<file path="src/rtl/simple_ppu_mem_word_port.sv">
// Word-memory responder: splits each 32-bit read/write into two 16-bit req/ack backend
// transactions (low half at the even address first); busy blocks the initiator, extra requests set overrun.
module simple_ppu_mem_word_port #(
   parameter int HW_ADDR_W = 25
) (
   input  logic                 clk,
   input  logic                 reset,
   input  logic                 mem_word_rd,
   input  logic                 mem_word_wr,
   input  logic [23:0]          mem_word_addr,
   input  logic [31:0]          mem_word_data,
   output logic [31:0]          mem_word_q,
   output logic                 mem_word_rdvalid,
   output logic                 mem_word_busy,
   output logic                 mem_word_overrun,
   output logic                 ram_req,
   output logic                 ram_we,
   output logic [HW_ADDR_W-1:0] ram_addr,
   output logic [15:0]          ram_wdata,
   input  logic [15:0]          ram_rdata,
   input  logic                 ram_ack
);

   typedef enum logic [1:0] {
      ST_IDLE,
      ST_LO,
      ST_HI
   } state_t;

   state_t                 state_q, state_d;
   logic [23:0]            addr_q, addr_d;
   logic [15:0]            data_hi_q, data_hi_d;
   logic                   is_wr_q, is_wr_d;
   logic [15:0]            lo_q, lo_d;
   logic [31:0]            rdata_q, rdata_d;
   logic                   rdvalid_q, rdvalid_d;
   logic                   overrun_q, overrun_d;
   logic                   ram_req_q, ram_req_d;
   logic                   ram_we_q, ram_we_d;
   logic [HW_ADDR_W-1:0]   ram_addr_q, ram_addr_d;
   logic [15:0]            ram_wdata_q, ram_wdata_d;
   logic                   req_any;

   assign req_any = mem_word_rd | mem_word_wr;

   always_comb begin
      state_d     = state_q;
      addr_d      = addr_q;
      data_hi_d   = data_hi_q;
      is_wr_d     = is_wr_q;
      lo_d        = lo_q;
      rdata_d     = rdata_q;
      rdvalid_d   = 1'b0;
      overrun_d   = overrun_q;
      ram_req_d   = ram_req_q;
      ram_we_d    = ram_we_q;
      ram_addr_d  = ram_addr_q;
      ram_wdata_d = ram_wdata_q;

      case (state_q)
         ST_IDLE: begin
            if (req_any) begin
               // Write wins a simultaneous rd+wr; the lost read is reported as an overrun.
               addr_d      = mem_word_addr;
               data_hi_d   = mem_word_data[31:16];
               is_wr_d     = mem_word_wr;
               ram_req_d   = 1'b1;
               ram_we_d    = mem_word_wr;
               ram_addr_d  = HW_ADDR_W'({mem_word_addr, 1'b0});
               ram_wdata_d = mem_word_data[15:0];
               state_d     = ST_LO;
               if (mem_word_rd && mem_word_wr) begin
                  overrun_d = 1'b1;
               end
            end
         end
         ST_LO: begin
            if (req_any) begin
               overrun_d = 1'b1;
            end
            if (ram_ack) begin
               if (!is_wr_q) begin
                  lo_d = ram_rdata;
               end
               ram_addr_d  = HW_ADDR_W'({addr_q, 1'b1});
               ram_wdata_d = data_hi_q;
               state_d     = ST_HI;
            end
         end
         ST_HI: begin
            if (req_any) begin
               overrun_d = 1'b1;
            end
            if (ram_ack) begin
               ram_req_d = 1'b0;
               ram_we_d  = 1'b0;
               state_d   = ST_IDLE;
               if (!is_wr_q) begin
                  rdata_d   = {ram_rdata, lo_q};
                  rdvalid_d = 1'b1;
               end
            end
         end
         default: begin
            state_d = ST_IDLE;
         end
      endcase
   end

   always_ff @(posedge clk or posedge reset) begin
      if (reset) begin
         state_q     <= ST_IDLE;
         addr_q      <= '0;
         data_hi_q   <= '0;
         is_wr_q     <= 1'b0;
         lo_q        <= '0;
         rdata_q     <= '0;
         rdvalid_q   <= 1'b0;
         overrun_q   <= 1'b0;
         ram_req_q   <= 1'b0;
         ram_we_q    <= 1'b0;
         ram_addr_q  <= '0;
         ram_wdata_q <= '0;
      end else begin
         state_q     <= state_d;
         addr_q      <= addr_d;
         data_hi_q   <= data_hi_d;
         is_wr_q     <= is_wr_d;
         lo_q        <= lo_d;
         rdata_q     <= rdata_d;
         rdvalid_q   <= rdvalid_d;
         overrun_q   <= overrun_d;
         ram_req_q   <= ram_req_d;
         ram_we_q    <= ram_we_d;
         ram_addr_q  <= ram_addr_d;
         ram_wdata_q <= ram_wdata_d;
      end
   end

   assign mem_word_q       = rdata_q;
   assign mem_word_rdvalid = rdvalid_q;
   assign mem_word_busy    = req_any | (state_q != ST_IDLE);
   assign mem_word_overrun = overrun_q;
   assign ram_req          = ram_req_q;
   assign ram_we           = ram_we_q;
   assign ram_addr         = ram_addr_q;
   assign ram_wdata        = ram_wdata_q;

endmodule

</file>
<file path="config.mk">
export PLATFORM = ihp-sg13g2
export DESIGN_NAME = simple_ppu_mem_word_port
export DESIGN_NICKNAME = d
export VERILOG_FILES = /design/src/rtl/simple_ppu_mem_word_port.sv
export SDC_FILE = /design/constraint.sdc
export NUM_CORES = 1
export LEC_CHECK = 0
export ABC_AREA = 1
export BUFFER_PORTS_ARGS = -buffer_cell sg13g2_buf_4
export CAP_MARGIN = 40
export CORE_MARGIN = 25
export CORE_UTILIZATION = 30
export CTS_CLUSTER_DIAMETER = 200
export CTS_CLUSTER_SIZE = 7
export DETAILED_ROUTE_END_ITERATION = 12
export PLACE_DENSITY_LB_ADDON = 0.05
export SYNTH_ARGS = -nofsm -noshare
export SYNTH_HDL_FRONTEND = slang
export SYNTH_SLANG_ARGS = --single-unit
</file>
<file path="constraint.sdc">
create_clock -name clk -period 3.1 [get_ports clk]
set_clock_uncertainty 0.05 [all_clocks]
set_input_delay 0.155 -clock clk [delete_from_list [all_inputs] [get_ports clk]]
set_output_delay 0.155 -clock clk [all_outputs]
set_load 0.01 [all_outputs]
</file>
==> results of run 1 <==
worst paths after layout:
kind / startpoint / to / slack [ns] / cells after the start
worst max-delay path: state_q[1] / mem_word_q[27] / 1.45 / 9
worst min-delay path: mem_word_data[0] / ram_wdata[0] / 0.02 / 5
worst max register to register: state_q[1] / mem_word_q[27] / 1.45 / 9
worst min register to register: mem_word_overrun / mem_word_overrun / 0.23 / 1
max in group asynchronous: reset / mem_word_q[18] / 2.14 / 5
min in group asynchronous: reset / ram_wdata[5] / 0.12 / 2
cell usage in the layout (no fill, tap or decap):
| cell | netlist | routed |
|---|---|---|
| inv_2 | 1 | 1 |
| nand3_1 | 85 | 85 |
| nand2_2 | 60 | 60 |
| inv_4 | 1 | 1 |
| inv_1 | 63 | 71 |
| nor2_1 | 2 | 2 |
| buf_1 | 13 | 82 |
| dlygate4sd3_1 | 0 | 72 |
| o21ai_1 | 58 | 58 |
| nand2b_1 | 1 | 1 |
| buf_8 | 8 | 33 |
| nor2_2 | 2 | 2 |
| buf_4 | 6 | 154 |
| dfrbpq_1 | 136 | 136 |
| a22oi_1 | 1 | 1 |
| buf_16 | 1 | 16 |
| nand2_1 | 264 | 264 |
| a21o_1 | 2 | 2 |
report_power, final:
group	internal (µW)	total (µW)	switching, µW
Sequential	3530	3840	310
Clock	1530	2180	641
Combinational	1010	2160	1150
Total	6080	8180	2100
registers in the layout, summed over array words and instances, names as in the netlist, 2 cells and up:
name	cells
addr_q	24
data_hi_q	16
lo_q	16
mem_word_q	32
ram_addr	25
ram_wdata	16
state_q	2
area by class of cell:
cell class,instances,area [µm²],share of cell area
sequential,136,6662,0.4032
clock inverter,8,43.55,0.002635
inverter,65,361.1,0.02185
timing repair buffer,308,4006,0.2424
clock buffer,49,1504,0.09102
multi-input combinational,475,3948,0.2389
metal layers:
layer / global-route usage / vias up
Metal3: 0.1040 / 25
Metal1: - / 2995
Metal4: 0 / 0
Metal5: 0 / -
Metal2: 0.1417 / 2456
critical path, delay by kind of cell (launching register included):
kind	cells	cell delay (ns)
DFF	1	0.23
buffers and inverters	5	0.75
and+or+nand+nor	4	0.50
through the flow:
stage / area [µm²] / util / power (µW)
after floorplan: 11560 / - / 5096
after global placement: 13800 / 0.3656 / 6023
after detailed placement: 13800 / 0.3656 / 6035
after CTS: 16530 / 0.4377 / 8305
after global routing: 16530 / 0.4377 / 8672
final: 16530 / 0.4377 / 8177
cell families (layout without fill, tap and decap cells):
| kind of cell | after synthesis | in the layout | share of synthesized area |
|---|---|---|---|
| buf+inv | 112 | 430 | 0.08209 |
| simple gates | 414 | 414 | 0.2929 |
| compound gates | 61 | 61 | 0.04865 |
| flops | 136 | 136 | 0.5764 |
==> run summary, run 1 <==
Vias in the first global route: 6,029
Tap cells: 0
Port Buf Inserts: 154
Routed wire per std cell: 26.55 µm
Area contributors post-synth: dfrbpq_1, nand2_1, nand3_1
YS warnings: 1
Die H: 246.3 µm
Area growth, synth to finish: 42.96%
Global route overflow: 0
Mapped Cells: 723
Metal4 wire length: 157 µm
Fin crit share: 0.5334
Syn nets: 800
Post-CTS Setup Repair Bufs: 0
Hold Vio Cnt, Final: 0
RSZ-0062 raised after global routing: false
Max-cap violations: 0
Final Critical Period: 1.654 ns
Metal2 Routed Length: 14,120 µm
Count leader, synth: nand2_1
Status: complete, but fails checks
# rows: 51
First-pass GRT wire length: 42,220 µm
PnR worst setup slack: 1.446 ns
Finished Layout Cells: 1,041
P_leak: 1.458 µW
Vias: 5,476
CTS Buf Count: 49
Post-Syn Area: 11,560 µm²
CP arrival: 1.85 ns
Max rail drop VDD: 16.03 mV
Power Density: 494.8 nW/µm²
Die footprint: 60,660 µm²
Area leader, netlist: dfrbpq_1
Slew Viols, Final: 0
DR pass1 iterations: 4
Clock H-tree levels: 5
Ports: 155
Metal3 routed wirelength: 13,370 µm
Vias per cell: 5.260
Antenna Cells: 0
Failing checks: fanout limit
DRC Markers: 0
Relative slew margins: 0.8281
Clock latency on the worst-skew pair: 0.37 ns
CTS clk-pin slew, worst paths: 0.03 ns
Cell mode on critical path: buf_1
Total GRT Usage: 0.06054
Synth cell count leaders: nand2_1, dfrbpq_1, nand3_1
Ys flop type: dfrbpq_1
CTS sink count: 136
CTS max path bufs: 3
Largest fanout on the critical path: 8
DR iter-0 viols: 213
Sequential element share of the synthesized area: 0.5764
Fmax: 604.8 MHz
Initial antenna violation count: 0
Startpoint class of the critical path: flop
Slowest CP cell: nand3_1
CP Data Required Time: 3.30 ns
Dpl ws: 1.421 ns
Root buf cell: buf_8
Pin count of the biggest net entering global routing: 17
Crit. End Element: flop
TNS Setup: 0 ns
DR top layer: Metal4
Fillcell total: 2,313
CTS tree: built
Worst hold slack: 0.02419 ns
Die width: 246.3 µm
Routability cong.: 0.5372
Worst-Margin Slew: 0.4311 ns
ANT nets after route: 0
Fraction of layout cells with a size suffix above 1: 0.2565
Max-fanout violation count: 1
CP cell instances: inv_2 > buf_1 > nor2_1 > nand3_1 > buf_1 > buf_1 > buf_1 > nand2_1 > nand2_2
Initial Util: 0.3062
Endpoints failing setup: 0
Critical path type: flop to flop
Dpl cells: 912
Synth unique cells: 18
Yosys top cell area share: 0.5764
Core ar.: 37,750 µm²
Hold crit path type: input pin to flop
Post-CTS sizing: 0
Seq cells post-synth: 136
Drt total wl: 27,640 µm
Worst path max stage delay: 0.26 ns
Nets@finish: 1,112
Post-DP HPWL: 21,670 µm
Synthesized area per cell: 15.99 µm²
Post-CTS Hold Fix Bufs: 72
(Power assumes the default switching activity.)
==> inputs of run 2 (changes only) <==
Settings changed: ABC_AREA 1 to 0.
Clock period 3.1 ns to 1.7 ns, I/O delays scaled along.
==> run 2 against run 1 <==
  * The flow still finishes with violations (fanout limit)
  * Global-route usage down 0.64 points
  * Flip-flop and latch count unchanged
  * Die area down 7.1%
  * Design area down 6.3%
  * Critical endpoint is now ram_addr[16]
==> run summary, run 2 <==
Die H: 237.4 µm (was 246.3 µm)
Max reg flops: 32 (unchanged)
Post-CTS Setup Repair Bufs: 0 (unchanged)
Clock latency on the worst-skew pair: 0.37 ns (about the same)
Worst path max stage delay: 0.30 ns (was 0.26 ns)
Status: complete, but fails checks (unchanged)
Metal3 routed wirelength: 11,050 µm (was 13,370 µm)
CP arrival: 1.60 ns (was 1.85 ns)
Routed wire per std cell: 32.96 µm (was 26.55 µm)
Sequential element share of the synthesized area: 0.6325 (was 0.5764)
Root buf cell: buf_8 (unchanged)
Mapped Cells: 361 (was 723)
Reg2Reg Depth: 5 (was 9)
YS warnings: 1 (unchanged)
CTS clk-pin slew, worst paths: 0.02 ns (was 0.03 ns)
CP Data Required Time: 1.90 ns (was 3.30 ns)
Global route overflow: 0 (unchanged)
Antenna Cells: 0 (unchanged)
Synthesized area per cell: 29.18 µm² (was 15.99 µm²)
DR pass1 iterations: 4 (unchanged)
Post-Syn Area: 10,530 µm² (was 11,560 µm²)
Max-cap violations: 0 (unchanged)
Post-DP HPWL: 17,190 µm (was 21,670 µm)
Final Critical Period: 1.402 ns (was 1.654 ns)
Metal4 wire length: 18 µm (was 157 µm)
RSZ-0062 raised after global routing: false (unchanged)
CTS tree: built (unchanged)
TNS Setup: 0 ns (unchanged)
Critical path depth in cells: 5 (was 9)
DR iter-0 viols: 112 (was 213)
Ys flop type: dfrbpq_1 (unchanged)
Core ar.: 34,580 µm² (was 37,750 µm²)
Area contributors post-synth: dfrbpq_1, mux2_1, buf_8 (was dfrbpq_1, nand2_1, nand3_1)
Commonest non-fill, non-tap cell in the layout: mux2_1 (was nand2_1)
P_leak: 1.353 µW (was 1.458 µW)
Area leader, netlist: dfrbpq_1 (unchanged)
Synth cell count leaders: mux2_1, dfrbpq_1, buf_8 (was nand2_1, dfrbpq_1, nand3_1)
Count leader, synth: mux2_1 (was nand2_1)
Initial antenna violation count: 0 (unchanged)
Pin count of the biggest net entering global routing: 17 (unchanged)
Worst setup path endpoint: ram_addr[16] (was mem_word_q[27])
Final Instance Area: 15,490 µm² (was 16,530 µm²)
Startpoint class of the critical path: flop (unchanged)
Reg2reg setup slack: 0.30 ns (was 1.45 ns)
Crit. End Element: flop (unchanged)
# rows: 49 (was 51)
CTS Buf Count: 49 (unchanged)
Yosys top cell area share: 0.6325 (was 0.5764)
Area share of xor/xnor cells in the synthesized design: 0 (unchanged)
Endpoints failing setup: 0 (unchanged)
Initial Util: 0.3046 (was 0.3062)
Largest family of logic cells by synthesized area: multiplexers (was simple AND/OR/NAND/NOR gates)
Slowest CP cell: buf_1 (was nand3_1)
Post-synthesis simple-gate area fraction: 0.01533 (was 0.2929)
CTS sink count: 136 (unchanged)
First-pass GRT wire length: 33,580 µm (was 42,220 µm)
Crit. Startpoint: state_q[1] (unchanged)
Die footprint: 56,350 µm² (was 60,660 µm²)
Post-CTS Hold Fix Bufs: 76 (was 72)
Hold Vio Cnt, Final: 0 (unchanged)
Critical path type: flop to flop (unchanged)
Area growth, synth to finish: 47.04% (was 42.96%)
Max-fanout violation count: 1 (unchanged)
Drt total wl: 22,480 µm (was 27,640 µm)
CTS max path bufs: 3 (unchanged)
ANT nets after route: 0 (unchanged)
Nets@finish: 753 (was 1,112)
Post-synthesis compound-gate area fraction: 0.01068 (was 0.04865)
Placed Area: 12,700 µm² (was 13,800 µm²)
Hold crit path type: input pin to asynchronous set/reset pin (was input pin to flop)
Fin crit share: 0.8250 (was 0.5334)
Clock H-tree levels: 5 (unchanged)
Power Density: 974.8 nW/µm² (was 494.8 nW/µm²)
DRC Markers: 0 (unchanged)
Syn nets: 438 (was 800)
CP delay by family, top: buffers and inverters (unchanged)
Tap cells: 0 (unchanged)
Reg2Reg Capture Point: ram_addr[16] (was mem_word_q[27])
Metal2 Routed Length: 11,410 µm (was 14,120 µm)
Ports: 155 (unchanged)
Vias per cell: 5.465 (was 5.260)
Fraction of layout cells with a size suffix above 1: 0.3328 (was 0.2565)
CP cell instances: nand2b_1 > buf_1 > buf_1 > mux2_1 > mux2_1 (was inv_2 > buf_1 > nor2_1 > nand3_1 > buf_1 > buf_1 > buf_1 > nand2_1 > nand2_2)
Die width: 237.4 µm (was 246.3 µm)
Seq cells post-synth: 136 (unchanged)
Largest fanout on the critical path: 8 (unchanged)
Port Buf Inserts: 154 (unchanged)
Post-CTS sizing: 0 (unchanged)
Relative slew margins: 0.8550 (was 0.8281)
DR top layer: Metal4 (unchanged)
Mux cell area share after synthesis: 0.2909 (was 0)
Total GRT Usage: 0.05411 (was 0.06054)
Max rail drop VDD: 7.877 mV (was 16.03 mV)
CP bufs+invs: 2 (was 5)
Worst-Margin Slew: 0.3636 ns (was 0.4311 ns)
R2R Path Start: state_q[1] (unchanged)
Fmax: 713.0 MHz (was 604.8 MHz)
Synth unique cells: 21 (was 18)
Failing checks: fanout limit (unchanged)
Vias in the first global route: 4,560 (was 6,029)
Slew Viols, Final: 0 (unchanged)
Routability cong.: 0.5516 (was 0.5372)
Vias: 3,727 (was 5,476)
Most frequent cells in the layout: mux2_1, buf_4, dfrbpq_1 (was nand2_1, buf_4, dfrbpq_1)
## run 2: cell count changes after synthesis, sizes merged
cell	previous run	this run
nor2	4	3
o21ai	58	5
nor3	0	3
a21oi	0	2
nor2b	0	3
buf	47	22
inv	65	7
nand2b	1	3
nand3	85	2
mux2	0	168
a21o	2	3
nand2	324	3
## run 2: metal layers
| layer | track usage | vias up |
|---|---|---|
| Metal5 | 0 | - |
| Metal4 | 0 | 0 |
| Metal3 | 0.09558 | 8 |
| Metal2 | 0.1234 | 1688 |
| Metal1 | - | 2031 |
## run 2: worst reg2reg max path, stage by stage (launching register included)
cell and delay [ns]:
dfrbpq_1 0.26, nand2b_1 0.13, buf_1 0.22, buf_1 0.30
mux2_1 0.22, mux2_1 0.11
## run 2: cell type report
class | instances | area, µm²
fill | 1946 | 19090
clock inverter | 8 | 43.55
multi-input combinational | 196 | 3339
clock buffer | 49 | 1504
sequential | 136 | 6662
inverter | 7 | 39.92
timing repair buffer | 286 | 3901
## run 2: cells by family after synthesis
family	count (synthesis)
multiplexers	168
AO/OA/AOI/OAI	11
flip-flops	136
AND/OR/NAND/NOR	17
buffers and inverters	29
## run 2: report_power, final
part	internal [µW]	total (µW)	switching [µW]
sequential	6510	7110	593
clock	2800	3950	1150
combinational	2690	4040	1350
## run 2: worst min-delay path by stage
stage                     startpoint    endpoint  slack, ns  depth (start not counted)
final                          reset   addr_q[3]       0.08                          3
after global routing           reset   addr_q[3]        0.1                          3
after CTS                      reset   addr_q[3]       0.09                          3
after detailed placement     ram_ack  state_q[0]       0.23                          2
after global placement       ram_ack  state_q[0]       0.23                          2
after floorplan              ram_ack  state_q[0]       0.12                          1
## run 2: per-stage QoR
stage	power [µW]	instances	worst slack [ns]	hold WS [ns]	utilization
finish	15100	682	0.2975	0.08288	0.4479
global route	15850	682	0.1515	0.09814	0.4479
CTS	15310	682	0.2579	0.09134	0.4479
detailed placement	11170	549	0.2570	0.2263	0.3672
global placement	11130	549	0.3318	0.2285	0.3672
floorplan	9709	361	0.1697	0.1171	-
==> inputs of run 3 (changes only) <==
Clock period 1.7 ns to 1.2 ns, I/O delays scaled along.
==> run 3 against run 2 <==
  * The run still ends with fanout limit unresolved
  * Setup slack got worse by 0.22 ns
  * First-iteration DRC count increased by 18%
  * Register-to-register slack got worse by 0.22 ns
  * Critical path depth unchanged
  * Die area unchanged
  * Flip-flop and latch count unchanged
  * Combinational power increased by 51%
  * Via count increased by 1.8%
  * Count of clock-buffer cells in the layout unchanged
  * Design area increased by 2.0%
  * Non-clock buffer count increased by 10
==> run summary, run 3 (synthesized netlist as in run 2, its figures left out) <==
Status: complete, but fails checks (unchanged)
Failing checks: fanout limit (unchanged)
R2R Path Start: state_q[1] (unchanged)
Post-DP HPWL: 17,140 µm (was 17,190 µm)
Initial Util: 0.3046 (unchanged)
Max-fanout violation count: 1 (unchanged)
Die H: 237.4 µm (unchanged)
Slew Viols, Final: 0 (unchanged)
Hold crit path type: input pin to flop (was input pin to asynchronous set/reset pin)
Pin count of the biggest net entering global routing: 17 (unchanged)
Largest fanout on the critical path: 6 (was 8)
Startpoint class of the critical path: flop (unchanged)
Worst-Margin Slew: 0.2385 ns (was 0.3636 ns)
Commonest non-fill, non-tap cell in the layout: buf_4 (was mux2_1)
Nets@finish: 763 (was 753)
Vias in the first global route: 4,459 (was 4,560)
Reg2Reg Depth: 5 (unchanged)
CTS clk-pin slew, worst paths: 0.02 ns (about the same)
CP Data Required Time: 1.39 ns (was 1.90 ns)
Dpl ws: 0.03522 ns (was 0.2570 ns)
Power Density: 1377 nW/µm² (was 974.8 nW/µm²)
Max-cap violations: 0 (unchanged)
Crit. End Element: flop (unchanged)
Routability cong.: 0.5390 (was 0.5516)
Vias per cell: 5.484 (was 5.465)
Vias: 3,795 (was 3,727)
# rows: 49 (unchanged)
Drt total wl: 22,430 µm (was 22,480 µm)
PnR worst setup slack: 0.07537 ns (was 0.2975 ns)
CTS sink count: 136 (unchanged)
Die footprint: 56,350 µm² (unchanged)
Global route overflow: 0 (unchanged)
Hold Vio Cnt, Final: 0 (unchanged)
DR pass1 iterations: 4 (unchanged)
Crit. Startpoint: state_q[1] (unchanged)
Die width: 237.4 µm (unchanged)
CP arrival: 1.32 ns (was 1.60 ns)
P_leak: 1.341 µW (was 1.353 µW)
Initial antenna violation count: 0 (unchanged)
Most frequent cells in the layout: buf_4, mux2_1, dfrbpq_1 (was mux2_1, buf_4, dfrbpq_1)
CTS Buf Count: 49 (unchanged)
Fillcell total: 1,926 (was 1,946)
Antenna Cells: 0 (unchanged)
Tap cells: 0 (unchanged)
Clock H-tree levels: 5 (unchanged)
Max reg flops: 32 (unchanged)
Final Critical Period: 1.125 ns (was 1.402 ns)
DRC Markers: 0 (unchanged)
Fmax: 889.2 MHz (was 713.0 MHz)
Clock latency on the worst-skew pair: 0.37 ns (about the same)
Area of the multi-input gates: 3349 µm² (was 3339 µm²)
Placed Area: 12,930 µm² (was 12,700 µm²)
Routed wire per std cell: 32.42 µm (was 32.96 µm)
Root buf cell: buf_8 (unchanged)
DR iter-0 viols: 132 (was 112)
Fraction of layout cells with a size suffix above 1: 0.3714 (was 0.3328)
First-pass GRT wire length: 33,160 µm (was 33,580 µm)
Endpoints failing setup: 0 (unchanged)
Fin util: 0.4567 (was 0.4479)
CTS tree: built (unchanged)
Area growth, synth to finish: 49.95% (was 47.04%)
Reg2reg setup slack: 0.08 ns (was 0.30 ns)
Total GRT Usage: 0.05365 (was 0.05411)
Relative slew margins: 0.9049 (was 0.8550)
Critical path type: flop to flop (unchanged)
Core ar.: 34,580 µm² (unchanged)
Metal2 Routed Length: 11,580 µm (was 11,410 µm)
Worst setup path endpoint: is_wr_q (was ram_addr[16])
Metal3 routed wirelength: 10,630 µm (was 11,050 µm)
Port Buf Inserts: 154 (unchanged)
Ports: 155 (unchanged)
TNS Setup: 0 ns (unchanged)
Final Instance Area: 15,800 µm² (was 15,490 µm²)
FF/Latch Area: 6664 µm² (was 6662 µm²)
CTS max path bufs: 3 (unchanged)
Max rail drop VDD: 13.92 mV (was 7.877 mV)
Fin crit share: 0.9372 (was 0.8250)
RSZ-0062 raised after global routing: false (unchanged)
Reg2Reg Capture Point: is_wr_q (was ram_addr[16])
Metal4 wire length: 233 µm (was 18 µm)
ANT nets after route: 0 (unchanged)
run 3: worst min-delay path by stage:
stage	end	slack, ns	startpoint	depth (start not counted)
floorplan	state_q[0]	0.09	ram_ack	1
global placement	state_q[0]	0.20	ram_ack	2
detailed placement	state_q[0]	0.20	ram_ack	2
global route	mem_word_q[30]	0.18	ram_rdata[14]	3
finish	data_hi_q[4]	0.22	mem_word_data[20]	3
CTS	addr_q[15]	0.18	mem_word_addr[15]	3
run 3: layout make-up:
type / count / share of cell area
flip-flops and latches: 136 / 0.4219
inverters: 7 / 0.002757
clock buffers: 49 / 0.09522
clock inverters: 8 / 0.002757
repair buffers: 296 / 0.2653
multi-input cells: 196 / 0.2120
run 3: power by group:
group	internal (µW)	total [µW]	switching, µW
sequential	9230	10100	825
clock	3960	5600	1640
combinational	4130	6090	1970
run 3: metrics by stage:
stage	power [µW]	hold WS, ns	cells
2_1_floorplan	13740	0.09211	361
3_3_place_gp	16070	0.1975	554
3_5_place_dp	16120	0.1998	554
4_1_cts	21980	0.1779	688
5_1_grt	22810	0.1835	692
6_report	21750	0.2156	692
run 3: worst max-delay path: stages, from the launching register on:
cell and delay (ns):
dfrbpq_1 0.22, nor2_2 0.08, buf_2 0.11, a21oi_1 0.07, a21o_1 0.11, dlygate4sd3_1 0.37
run 3: what timing repair did:
action / 4_1_cts / 5_1_grt
setup endpoints to repair: 0 / 22
hold buffers: 77 / 0
resized for setup: 0 / 7
endpoints found under the hold margin: 123 / 0
setup buffers: 0 / 4
run 3: layer usage:
| layer | share of wire | track usage |
|---|---|---|
| Metal2 | 0.52 | 0.1241 |
| Metal4 | 0.010 | 0 |
| Metal5 | 0 | 0 |
| Metal3 | 0.47 | 0.09337 |
